### src/rtl/proc_pkg.sv
// Shared datapath widths, control-word layout and ALU op encodings for the
// ID/EX pipeline slice.
package proc_pkg;

  localparam int unsigned N      = 32;
  localparam int unsigned REG_AW = 5;
  localparam int unsigned CTRL_W = 9;

  // Bit index of mem_read inside the control word; must match ctrl_t below.
  localparam int unsigned CTRL_MEM_READ = 3;

  typedef enum logic [3:0] {
    ALU_ADD  = 4'h0,
    ALU_SUB  = 4'h1,
    ALU_AND  = 4'h2,
    ALU_OR   = 4'h3,
    ALU_XOR  = 4'h4,
    ALU_SLL  = 4'h5,
    ALU_SRL  = 4'h6,
    ALU_SRA  = 4'h7,
    ALU_SLT  = 4'h8,
    ALU_SLTU = 4'h9
  } alu_op_e;

  typedef struct packed {
    alu_op_e alu_op;
    logic    alu_src;
    logic    mem_read;
    logic    mem_write;
    logic    reg_write;
    logic    mem_to_reg;
  } ctrl_t;

endpackage

### src/rtl/id_ex_stage_if.sv
// ID-side inputs, WB bypass, pipeline control and EX-side outputs of the
// ID->EX register, grouped as one bundle.
interface id_ex_stage_if #(
  parameter int unsigned N      = proc_pkg::N,
  parameter int unsigned REG_AW = proc_pkg::REG_AW,
  parameter int unsigned CNT_W  = 16
);
  localparam int unsigned CTRL_W = proc_pkg::CTRL_W;

  logic              id_valid;
  logic [N-1:0]      id_pc;
  logic [N-1:0]      id_imm;
  logic [REG_AW-1:0] id_rs1;
  logic [REG_AW-1:0] id_rs2;
  logic [REG_AW-1:0] id_rd;
  logic [N-1:0]      id_rdata1;
  logic [N-1:0]      id_rdata2;
  logic [CTRL_W-1:0] id_ctrl;
  logic              wb_reg_write;
  logic [REG_AW-1:0] wb_rd;
  logic [N-1:0]      wb_data;
  logic              flush;
  logic              ex_stall;
  logic              id_stall;
  logic              ex_valid;
  logic [N-1:0]      ex_pc;
  logic [N-1:0]      ex_imm;
  logic [REG_AW-1:0] ex_rs1;
  logic [REG_AW-1:0] ex_rs2;
  logic [REG_AW-1:0] ex_rd;
  logic [N-1:0]      ex_op_a;
  logic [N-1:0]      ex_op_b;
  logic [CTRL_W-1:0] ex_ctrl;
  logic [CNT_W-1:0]  bubble_count;

  modport master (
    output id_valid, id_pc, id_imm, id_rs1, id_rs2, id_rd, id_rdata1, id_rdata2,
           id_ctrl, wb_reg_write, wb_rd, wb_data, flush, ex_stall,
    input  id_stall, ex_valid, ex_pc, ex_imm, ex_rs1, ex_rs2, ex_rd,
           ex_op_a, ex_op_b, ex_ctrl, bubble_count
  );

  modport slave (
    input  id_valid, id_pc, id_imm, id_rs1, id_rs2, id_rd, id_rdata1, id_rdata2,
           id_ctrl, wb_reg_write, wb_rd, wb_data, flush, ex_stall,
    output id_stall, ex_valid, ex_pc, ex_imm, ex_rs1, ex_rs2, ex_rd,
           ex_op_a, ex_op_b, ex_ctrl, bubble_count
  );

endinterface

### src/rtl/load_use_detect.sv
// Load-use hazard compare: ID consumes a register that the load in EX has
// not produced yet.
module load_use_detect #(
  parameter int unsigned REG_AW = 5
) (
  input  logic              id_valid,
  input  logic [REG_AW-1:0] id_rs1,
  input  logic [REG_AW-1:0] id_rs2,
  input  logic              ex_valid,
  input  logic              ex_mem_read,
  input  logic [REG_AW-1:0] ex_rd,
  output logic              hazard
);

  assign hazard = id_valid && ex_valid && ex_mem_read && (ex_rd != '0) &&
                  ((ex_rd == id_rs1) || (ex_rd == id_rs2));

endmodule

### src/rtl/id_ex_stage.sv
// ID->EX pipeline register with WB->ID bypass, load-use stall/bubble insertion
// and a saturating bubble counter.
module id_ex_stage #(
  parameter int unsigned N      = proc_pkg::N,
  parameter int unsigned REG_AW = proc_pkg::REG_AW,
  parameter int unsigned CNT_W  = 16
) (
  input logic          clk,
  input logic          rst,
  id_ex_stage_if.slave bus
);
  localparam int unsigned CTRL_W = proc_pkg::CTRL_W;

  logic              ex_valid;
  logic [N-1:0]      ex_pc;
  logic [N-1:0]      ex_imm;
  logic [REG_AW-1:0] ex_rs1;
  logic [REG_AW-1:0] ex_rs2;
  logic [REG_AW-1:0] ex_rd;
  logic [N-1:0]      ex_op_a;
  logic [N-1:0]      ex_op_b;
  logic [CTRL_W-1:0] ex_ctrl;
  logic [CNT_W-1:0]  bubble_count;

  logic              hazard;
  logic              wb_live;
  logic [N-1:0]      op_a;
  logic [N-1:0]      op_b;

  load_use_detect #(.REG_AW(REG_AW)) u_load_use_detect (
    .id_valid    (bus.id_valid),
    .id_rs1      (bus.id_rs1),
    .id_rs2      (bus.id_rs2),
    .ex_valid    (ex_valid),
    .ex_mem_read (ex_ctrl[proc_pkg::CTRL_MEM_READ]),
    .ex_rd       (ex_rd),
    .hazard      (hazard)
  );

  assign bus.id_stall = hazard | bus.ex_stall;
  assign wb_live      = bus.wb_reg_write && (bus.wb_rd != '0);

  always_comb begin
    op_a = bus.id_rdata1;
    if (bus.id_rs1 == '0)
      op_a = '0;
    else if (bus.wb_reg_write && (bus.wb_rd == bus.id_rs1))
      op_a = bus.wb_data;
  end

  always_comb begin
    op_b = bus.id_rdata2;
    if (bus.id_rs2 == '0)
      op_b = '0;
    else if (bus.wb_reg_write && (bus.wb_rd == bus.id_rs2))
      op_b = bus.wb_data;
  end

  always_ff @(posedge clk or posedge rst) begin
    if (rst) begin
      ex_valid     <= 1'b0;
      ex_pc        <= '0;
      ex_imm       <= '0;
      ex_rs1       <= '0;
      ex_rs2       <= '0;
      ex_rd        <= '0;
      ex_op_a      <= '0;
      ex_op_b      <= '0;
      ex_ctrl      <= '0;
      bubble_count <= '0;
    end else if (bus.flush) begin
      ex_valid <= 1'b0;
      ex_ctrl  <= '0;
    end else if (bus.ex_stall) begin
      // A held instruction must still see results retiring underneath it.
      if (ex_valid && wb_live && (bus.wb_rd == ex_rs1))
        ex_op_a <= bus.wb_data;
      if (ex_valid && wb_live && (bus.wb_rd == ex_rs2))
        ex_op_b <= bus.wb_data;
    end else if (hazard) begin
      ex_valid <= 1'b0;
      ex_ctrl  <= '0;
      if (bubble_count != '1)
        bubble_count <= bubble_count + CNT_W'(1);
    end else begin
      ex_valid <= bus.id_valid;
      ex_ctrl  <= bus.id_valid ? bus.id_ctrl : '0;
      ex_pc    <= bus.id_pc;
      ex_imm   <= bus.id_imm;
      ex_rs1   <= bus.id_rs1;
      ex_rs2   <= bus.id_rs2;
      ex_rd    <= bus.id_rd;
      ex_op_a  <= op_a;
      ex_op_b  <= op_b;
    end
  end

  assign bus.ex_valid     = ex_valid;
  assign bus.ex_pc        = ex_pc;
  assign bus.ex_imm       = ex_imm;
  assign bus.ex_rs1       = ex_rs1;
  assign bus.ex_rs2       = ex_rs2;
  assign bus.ex_rd        = ex_rd;
  assign bus.ex_op_a      = ex_op_a;
  assign bus.ex_op_b      = ex_op_b;
  assign bus.ex_ctrl      = ex_ctrl;
  assign bus.bubble_count = bubble_count;

endmodule
### src/flat_wrapper.sv
// flat-port wrapper written by rule: the top's interface ports become plain ports
module id_ex_stage_flat 
#(
  parameter int unsigned N      = proc_pkg::N,
  parameter int unsigned REG_AW = proc_pkg::REG_AW,
  parameter int unsigned CNT_W  = 16
)
  (clk, rst, bus_id_valid, bus_id_pc, bus_id_imm, bus_id_rs1, bus_id_rs2, bus_id_rd, bus_id_rdata1, bus_id_rdata2, bus_id_ctrl, bus_wb_reg_write, bus_wb_rd, bus_wb_data, bus_flush, bus_ex_stall, bus_id_stall, bus_ex_valid, bus_ex_pc, bus_ex_imm, bus_ex_rs1, bus_ex_rs2, bus_ex_rd, bus_ex_op_a, bus_ex_op_b, bus_ex_ctrl, bus_bubble_count);
  id_ex_stage_if #(.N(N), .REG_AW(REG_AW), .CNT_W(CNT_W)) bus_i ();
  input logic clk;
  input logic rst;
  input wire logic [$bits(bus_i.id_valid)-1:0] bus_id_valid;
  input wire logic [$bits(bus_i.id_pc)-1:0] bus_id_pc;
  input wire logic [$bits(bus_i.id_imm)-1:0] bus_id_imm;
  input wire logic [$bits(bus_i.id_rs1)-1:0] bus_id_rs1;
  input wire logic [$bits(bus_i.id_rs2)-1:0] bus_id_rs2;
  input wire logic [$bits(bus_i.id_rd)-1:0] bus_id_rd;
  input wire logic [$bits(bus_i.id_rdata1)-1:0] bus_id_rdata1;
  input wire logic [$bits(bus_i.id_rdata2)-1:0] bus_id_rdata2;
  input wire logic [$bits(bus_i.id_ctrl)-1:0] bus_id_ctrl;
  input wire logic [$bits(bus_i.wb_reg_write)-1:0] bus_wb_reg_write;
  input wire logic [$bits(bus_i.wb_rd)-1:0] bus_wb_rd;
  input wire logic [$bits(bus_i.wb_data)-1:0] bus_wb_data;
  input wire logic [$bits(bus_i.flush)-1:0] bus_flush;
  input wire logic [$bits(bus_i.ex_stall)-1:0] bus_ex_stall;
  output wire logic [$bits(bus_i.id_stall)-1:0] bus_id_stall;
  output wire logic [$bits(bus_i.ex_valid)-1:0] bus_ex_valid;
  output wire logic [$bits(bus_i.ex_pc)-1:0] bus_ex_pc;
  output wire logic [$bits(bus_i.ex_imm)-1:0] bus_ex_imm;
  output wire logic [$bits(bus_i.ex_rs1)-1:0] bus_ex_rs1;
  output wire logic [$bits(bus_i.ex_rs2)-1:0] bus_ex_rs2;
  output wire logic [$bits(bus_i.ex_rd)-1:0] bus_ex_rd;
  output wire logic [$bits(bus_i.ex_op_a)-1:0] bus_ex_op_a;
  output wire logic [$bits(bus_i.ex_op_b)-1:0] bus_ex_op_b;
  output wire logic [$bits(bus_i.ex_ctrl)-1:0] bus_ex_ctrl;
  output wire logic [$bits(bus_i.bubble_count)-1:0] bus_bubble_count;
  assign bus_i.id_valid = bus_id_valid;
  assign bus_i.id_pc = bus_id_pc;
  assign bus_i.id_imm = bus_id_imm;
  assign bus_i.id_rs1 = bus_id_rs1;
  assign bus_i.id_rs2 = bus_id_rs2;
  assign bus_i.id_rd = bus_id_rd;
  assign bus_i.id_rdata1 = bus_id_rdata1;
  assign bus_i.id_rdata2 = bus_id_rdata2;
  assign bus_i.id_ctrl = bus_id_ctrl;
  assign bus_i.wb_reg_write = bus_wb_reg_write;
  assign bus_i.wb_rd = bus_wb_rd;
  assign bus_i.wb_data = bus_wb_data;
  assign bus_i.flush = bus_flush;
  assign bus_i.ex_stall = bus_ex_stall;
  assign bus_id_stall = bus_i.id_stall;
  assign bus_ex_valid = bus_i.ex_valid;
  assign bus_ex_pc = bus_i.ex_pc;
  assign bus_ex_imm = bus_i.ex_imm;
  assign bus_ex_rs1 = bus_i.ex_rs1;
  assign bus_ex_rs2 = bus_i.ex_rs2;
  assign bus_ex_rd = bus_i.ex_rd;
  assign bus_ex_op_a = bus_i.ex_op_a;
  assign bus_ex_op_b = bus_i.ex_op_b;
  assign bus_ex_ctrl = bus_i.ex_ctrl;
  assign bus_bubble_count = bus_i.bubble_count;
  id_ex_stage #(.N(N), .REG_AW(REG_AW), .CNT_W(CNT_W)) u_core (.clk(clk), .rst(rst), .bus(bus_i));
endmodule
### config.mk
export PLATFORM = ihp-sg13g2
export DESIGN_NAME = id_ex_stage_flat
export DESIGN_NICKNAME = d
export VERILOG_FILES = /design/src/rtl/proc_pkg.sv /design/src/rtl/id_ex_stage_if.sv /design/src/rtl/load_use_detect.sv /design/src/rtl/id_ex_stage.sv /design/src/flat_wrapper.sv
export SDC_FILE = /design/constraint.sdc
export NUM_CORES = 1
export LEC_CHECK = 0
export BUFFER_PORTS_ARGS = -buffer_cell sg13g2_buf_2
export CAP_MARGIN = 10
export CORE_MARGIN = 18
export CORE_UTILIZATION = 55
export CTS_CLUSTER_SIZE = 4
export DETAILED_ROUTE_END_ITERATION = 8
export GPL_TIMING_DRIVEN = 0
export MAX_ROUTING_LAYER = Metal4
export PLACE_DENSITY_LB_ADDON = 0.3
export SYNTH_ARGS = -nofsm -noshare
export SYNTH_HDL_FRONTEND = slang
export SYNTH_HIERARCHICAL = 1
export SYNTH_SLANG_ARGS = --single-unit
### constraint.sdc
create_clock -name clk -period 6.9 [get_ports clk]
set_clock_uncertainty 0.1 [all_clocks]
set_input_delay 1.38 -clock clk [delete_from_list [all_inputs] [get_ports clk]]
set_output_delay 1.38 -clock clk [all_outputs]
set_load 0.1 [all_outputs]
==> impl_summary.txt, run 1 <==
----------------------------------------------------
[Status]
  Result of the run ... complete, but fails checks
  Violations in the final reports ... max-fanout violations

[Floorplanning]
  Cell Rows ... 44
  Area of the placeable core ... around 0.028 mm^2
  Width of the die ... 207 um
  Initial cell density of the core ... 56.7%
  Number of well taps ... 0
  I/O Pins ... 365
  Floorplan die area ... 0.0428 mm^2
  Overall die height ... 207 um

[CTS]
  Number of H-tree levels ... 5
  Post-CTS repair timing setup buffer count ... 0
  Number of resized instances in the post-cts repair step ... 0
  TritonCTS clock tree ... done
  CTS Sinks ... 169
  Number of clock buffers inserted by TritonCTS ... 49
  Cell at the root of the clock tree ... buf_8
  Cts-stage hold buffer count ... 0
  Deepest clock path buffer count ... 3
  Clock edge transition at the registers on the reported setup and hold paths ... 0.02 ns
  Insertion delay of the later-clocked pin in the worst-skew pair ... 0.37 ns

[STA]
  Final max-slew violation count ... 0
  Slew headroom ... around 84%
  Final Critical Period ... 3.81 ns
  Setup repair after global routing missed its margin ... no
  Number of failing hold endpoints at the final stage ... 0
  Post-route clock period utilization ... 55.2%
  Max-fanout violation count ... 1
  Sum Neg Setup Slack ... 0 ns
  Maximum clock frequency ... 262 MHz
  Slew at the pin with the worst max-slew slack ... about 0.39 ns
  Count of final setup violators ... 0
  Worst hold slack after final layout ... 0.196 ns

[Drt]
  Average wire per standard cell ... 32.4 um
  Routed wl Metal4 ... 2460 um
  Routed length on Metal3 ... 21200 um
  1st-pass router iterations ... 5
  Antenna-violating nets left ... 0
  Wire length after detailed routing ... between 40000 and 50000 um
  Detailed router's first-iteration violation count ... 641
  Metal2 Wirelength ... ~22000 um
  Overall via count from detail_route ... around 8600
  Vias per cell ... 6.19
  DRC Markers ... 0

[Synth]
  Top area cells in the synthesized netlist ... dfrbpq_1 52%, mux2_1 13%, o21ai_1 5.7%, a22oi_1 4.9%, a21oi_1 4.0%
  Top_reg_cell synth ... dfrbpq_1
  Number of nets in the synthesized netlist ... 1085
  Top cell type's share of synthesized area ... 51.6%
  Mean post-synth cell area ... 18.0 um^2
  List of most frequent post-synthesis cells ... 169 x dfrbpq_1, 113 x mux2_1, 109 x inv_1
  Most numerous cell in the Yosys netlist ... dfrbpq_1
  Yosys warns ... 5
  Share of synthesized area occupied by flip-flops and latches ... 51.6%
  Number of cells produced by synthesis ... 890
  Synth cell types ... 32
  Cell area after synthesis ... approximately 0.016 mm^2
  Biggest area consumer among synthesized cells ... dfrbpq_1
  Flip-flop and latch count after synthesis ... 169

[Worst setup path]
  Critical path launch point type ... primary input
  Crit Path Class ... primary input to output pin
  Biggest cell delay along the critical path ... 0.22 ns
  Arrival @ worst endpoint ... 2.33 ns
  Critical path fanouts, max ... 3
  Critical-path cell with the highest stage delay ... buf_2
  Element type at the critical path end ... output pin
  Cell with the most instances on the worst path ... buf_2
  List of cells traversed by the critical path ... buf_2 -> xor2_1 -> nor3_2 -> nand3_1 -> a21oi_1 -> or2_1 -> buf_2 -> buf_2
  Required time at the endpoint of the critical path ... 5.42 ns

[GRT]
  Initial antenna violation count ... 0
  GRT Util Overall ... 18.9%
  First-pass GRT wire length ... 65600 um
  Number of global-route vias before repair ... 8767
  Residual overflow from global routing ... 0
  Pin count of the biggest net entering global routing ... 17

[Finish]
  Area grow syn2layout ... 33.9%
  Non-filler instance count after layout ... about 1400
  Final-stage net count ... 1583
  Antenna cells ... 0
  Fraction of layout cells with a size suffix above 1 ... 33.7%
  Post-layout utilization of the core ... 75.9%

[Run]
  Maximum Capacitance Violations ... 0

[Power]
  Leakage ... around 620 nW
  Cell area power density ... 155 mW/mm^2
  Worst vdd ir ... approximately 4500 uV

[Placed design]
  Final weighted congestion in routability-driven placement ... 0.767
  PortBufs ... 358
  Number of placed instances, taps included ... 1337
  Post-detail-place hpwl ... 35700 um

[Min path]
  Worst Hold Class ... flop to flop

----------------------------------------------------
[area by class of cell]
cell class                 count  area [um^2]
sequential                   169         8280
fill                        1151         6840
multi-input combinational    532         6270
timing repair buffer         447         3890
clock buffer                  49         1500
buffer                        80          911
inverter                     109          593
clock inverter                 9         49.0
[power breakdown]
group	internal (mW)	switching, mW
Combinational	0.204	0.608
Clock	0.691	0.323
Sequential	1.46	0.0505
[sequential cells by signal, indices dropped and copies added, names as in the netlist]
| name | flops |
|---|---|
| u_core/bus.ex_imm | 32 |
| u_core/bus.ex_rs2 | 5 |
| u_core/bus.ex_pc | 32 |
| u_core/bus.ex_op_a | 32 |
| u_core/bus.ex_ctrl | 9 |
| u_core/bus.ex_valid | 1 |
| u_core/bus.ex_rd | 5 |
| u_core/bus.ex_rs1 | 5 |
| u_core/bus.ex_op_b | 32 |
| u_core/bus.bubble_count | 16 |
[logic make-up after synthesis]
family	Yosys count	synth area share [%]
AO/OA/AOI/OAI	249	15.0
XOR/XNOR	35	3.16
buffers and inverters	189	9.37
flip-flops	169	51.6
multiplexers	114	12.9
AND/OR/NAND/NOR	134	7.98
[cell usage in the layout, fill, tap and decap left out, drive strengths merged]
master and n:
buf 576, and3 4, nor2b 2, or2 4, and4 7, xor2 13
nand3 6, and2 7, nand2b 35, xnor2 22, a21oi 72, a21o 3
nor3 36, dfrbpq 169, a221oi 1, a22oi 73, mux2 114, nor2 7
nand2 15, o21ai 100, nand4 7, inv 118, nor4 4
[through the flow]
stage	instance area (um^2)	setup slack, ns	total power [mW]
after floorplan	16100	2.34	2.13
after global placement	19300	1.31	2.32
after detailed placement	19900	3.09	2.33
after CTS	21500	3.08	3.34
after global routing	21500	3.01	3.43
final	21500	3.09	3.34
[per-layer routing]
| layer | part of all wire [%] | vias up | GRT usage, % |
|---|---|---|---|
| Metal4 | 5.4 | 0 | 0.458 |
| Metal1 | - | 4203 | - |
| Metal3 | 47 | 373 | 22.6 |
| Metal5 | 0 | - | - |
| Metal2 | 48 | 4066 | 32.8 |
[final timing paths]
path | startpoint | to | slack [ns] | depth (start not counted)
min in group asynchronous | rst | u_core/bus.ex_op_b[2]$_DFFE_PP0P_ | 1.53 | 4
worst min register to register | u_core/bus.ex_op_a[29]$_DFFE_PP0P_ | u_core/bus.ex_op_a[29]$_DFFE_PP0P_ | 0.20 | 2
worst max-delay path | bus_id_rs1[0] | bus_id_stall | 3.09 | 8
worst max register to register | u_core/bus.ex_rd[0]$_DFFE_PP0P_ | u_core/bus.ex_op_a[12]$_DFFE_PP0P_ | 4.69 | 14
max in group asynchronous | rst | u_core/bus.ex_imm[16]$_DFFE_PP0P_ | 4.64 | 6
worst min-delay path | u_core/bus.ex_op_a[29]$_DFFE_PP0P_ | u_core/bus.ex_op_a[29]$_DFFE_PP0P_ | 0.20 | 2
[critical path: cells and delay by family]
| kind | cells | cell delay (ns) |
|---|---|---|
| xor+xnor | 1 | 0.12 |
| compound gates | 1 | 0.13 |
| simple gates | 3 | 0.31 |
| buf+inv | 3 | 0.39 |
(Power assumes the default switching activity.)
==> inputs of run 2 (changes only) <==
Settings changed: CORE_UTILIZATION 55 to 46.
Clock period 6.9 ns to 3.29 ns, I/O delays scaled along.
==> impl_summary.txt, run 2 (synthesized netlist as in run 1, its figures left out) <==
----------------------------------------------------
[Floorplanning]
  Floorplan die area ... 0.0497 mm^2 (+16%)
  Overall die height ... 223 um (+7.7%)
  Width of the die ... 223 um (+7.7%)
  Number of well taps ... 0 (unchanged)
  Cell Rows ... 49 (+11%)
  I/O Pins ... 365 (unchanged)
  Initial cell density of the core ... 46.5% (-10 points)
  Area of the placeable core ... 0.0345 mm^2 (+22%)

[Worst setup path]
  Cell with the most instances on the worst path ... buf_2
  Element type at the critical path end ... output pin
  FF-to-FF setup slack ... 1.08 ns (-3.61 ns)
  Critical path launch point type ... primary input
  Number of cells on the worst reg-to-reg path ... 14 (unchanged)
  Critical path origin ... bus_id_rs1[4]
  Worst R2R Start ... u_core/bus.ex_rd[0]$_DFFE_PP0P_
  Arrival @ worst endpoint ... 1.64 ns (-0.69 ns)
  Capture instance of the worst register-to-register path ... u_core/bus.ex_op_a[7]$_DFFE_PP0P_
  Critical path fanouts, max ... 4 (+1)
  Biggest cell delay along the critical path ... 0.22 ns (about the same)
  Required time at the endpoint of the critical path ... 2.53 ns (-2.89 ns)
  Critical-path cell with the highest stage delay ... buf_2
  Crit Path Class ... primary input to output pin
  List of cells traversed by the critical path ... buf_2 -> xor2_1 -> nor3_2 -> nand3_1 -> a21oi_1 -> or2_1 -> buf_2 -> buf_2
  CP Buf/Inv Count ... 3 (unchanged)
  Cell family contributing the most delay on the critical path ... buffers and inverters

[CTS]
  Cts-stage hold buffer count ... 0 (unchanged)
  Number of clock buffers inserted by TritonCTS ... 49 (unchanged)
  Cell at the root of the clock tree ... buf_8
  Post-CTS repair timing setup buffer count ... 0 (unchanged)
  CTS Sinks ... 169 (unchanged)
  TritonCTS clock tree ... done
  Clock edge transition at the registers on the reported setup and hold paths ... 0.03 ns (about the same)
  Insertion delay of the later-clocked pin in the worst-skew pair ... 0.38 ns (about the same)
  Deepest clock path buffer count ... 3 (unchanged)
  Number of resized instances in the post-cts repair step ... 0 (unchanged)
  Number of H-tree levels ... 5 (unchanged)

[Placed design]
  Cell Area, Placed ... 0.0200 mm^2 (about the same)
  Final weighted congestion in routability-driven placement ... 0.783 (+2.0%)
  PortBufs ... 358 (unchanged)
  Placement-stage worst setup slack ... 0.532 ns (-2.55 ns)
  Post-detail-place hpwl ... 37400 um (+4.8%)

[GRT]
  Initial antenna violation count ... 0 (unchanged)
  Residual overflow from global routing ... 0 (unchanged)
  First-pass GRT wire length ... 67100 um (+2.4%)
  Pin count of the biggest net entering global routing ... 17 (unchanged)
  Number of global-route vias before repair ... 8982 (+2.5%)
  GRT Util Overall ... 16.7% (-2.3 points)

[Finish]
  Commonest non-fill, non-tap cell in the layout ... buf_2
  Fraction of layout cells with a size suffix above 1 ... 33.8% (+0.072 points)
  Antenna cells ... 0 (unchanged)
  Area grow syn2layout ... 33.9% (about the same)
  Final-stage net count ... 1583 (unchanged)
  Commonest cells after routing, fill and taps aside ... 392 x buf_2, 169 x dfrbpq_1, 117 x inv_1
  Final instance area ... 0.0215 mm^2 (about the same)

[Drt]
  1st-pass router iterations ... 5 (unchanged)
  Detailed router's first-iteration violation count ... 620 (-3.3%)
  Vias per cell ... 6.18 (-0.30%)
  Wire length after detailed routing ... 46100 um (+1.9%)
  DRC Markers ... 0 (unchanged)
  Average wire per standard cell ... 33.0 um (+1.9%)
  Overall via count from detail_route ... 8616 (-0.30%)
  Antenna-violating nets left ... 0 (unchanged)

[Power]
  Final Total Pwr ... 7.02 mW (+110%)
  Leakage ... 982 nW (+58%)
  Worst vdd ir ... 5180 uV (+15%)
  Cell area power density ... 326 mW/mm^2 (+110%)

[Min path]
  WHS Endpoint ... u_core/bus.ex_op_a[16]$_DFFE_PP0P_
  Worst Hold Class ... flop to flop
  Startpoint of the worst hold path ... u_core/bus.ex_op_a[16]$_DFFE_PP0P_
  Hold path depth ... 2 (unchanged)

[STA]
  Worst hold slack after final layout ... 0.195 ns (-0.000415 ns)
  Crit path setup slack, layout ... 0.892 ns (-2.20 ns)
  Max-fanout violation count ... 1 (unchanged)
  Count of final setup violators ... 0 (unchanged)
  Sum Neg Setup Slack ... 0 ns (unchanged)
  Final max-slew violation count ... 0 (unchanged)
  Post-route clock period utilization ... 72.9%
  Slew at the pin with the worst max-slew slack ... 0.349 ns (-0.0416 ns)
  Slew headroom ... 86.1% (+1.7 points)
  Final Critical Period ... 2.40 ns
  Setup repair after global routing missed its margin ... no
  Number of failing hold endpoints at the final stage ... 0 (unchanged)
  Maximum clock frequency ... about 420 MHz

[Run]
  Maximum Capacitance Violations ... 0 (unchanged)

[Status]
  Result of the run ... complete, but fails checks
  Violations in the final reports ... max-fanout violations

----------------------------------------------------
==> run 2: changes by cell type in the layout (fill, tap and decap cells not counted) <==
cell | previous run | this run
inv_1 | 118 | 117
inv_2 | 0 | 1
==> run 2: power by group <==
| part | switching (mW) | internal [mW] |
|---|---|---|
| sequential | 0.104 | 3.06 |
| clock | 0.698 | 1.45 |
| combinational | 1.27 | 0.428 |
==> run 2: stage by stage <==
step	utilization [%]	cells
after floorplan	-	890
after global placement	56.0	1248
after detailed placement	57.8	1337
after CTS	62.3	1395
after global routing	62.3	1395
final	62.3	1395
==> run 2: per-layer routing <==
metal / track usage (%) / wire, um
Metal4: 0.398 / 2500
Metal3: 20.4 / 22100
Metal5: - / 0
Metal2: 28.2 / 21500
==> run 2: how the worst max path moves through the flow <==
stage / end / slack, ns / cells past startpoint
6_report: bus_id_stall / 0.89 / 8
5_1_grt: u_core/bus.ex_op_a[6]$_DFFE_PP0P_ / 0.75 / 15
4_1_cts: bus_id_stall / 0.87 / 8
3_5_place_dp: u_core/bus.ex_op_a[7]$_DFFE_PP0P_ / 0.53 / 15
3_3_place_gp: u_core/bus.ex_op_b[8]$_DFFE_PP0P_ / 0.21 / 2
2_1_floorplan: u_core/bus.bubble_count[0]$_DFFE_PP0P_ / 0.86 / 1
==> run 2: cell type report <==
class,instances,area (um^2)
clock buffer,49,1500
fill,1741,13000
sequential,169,8280
buffer,80,911
multi-input combinational,532,6270
inverter,109,595
timing repair buffer,447,3890
clock inverter,9,49.0
==> run 2: worst register-to-register path, stage by stage, from the launching register on <==
cell and delay, ns:
dfrbpq_1 0.23, xor2_1 0.13, nor3_2 0.10, nand3_1 0.09, a21oi_1 0.15, or2_1 0.11, buf_2 0.08, or2_1 0.07
buf_1 0.10, buf_4 0.12, buf_1 0.22, buf_2 0.17, buf_1 0.21, a22oi_1 0.10, a22oi_1 0.09
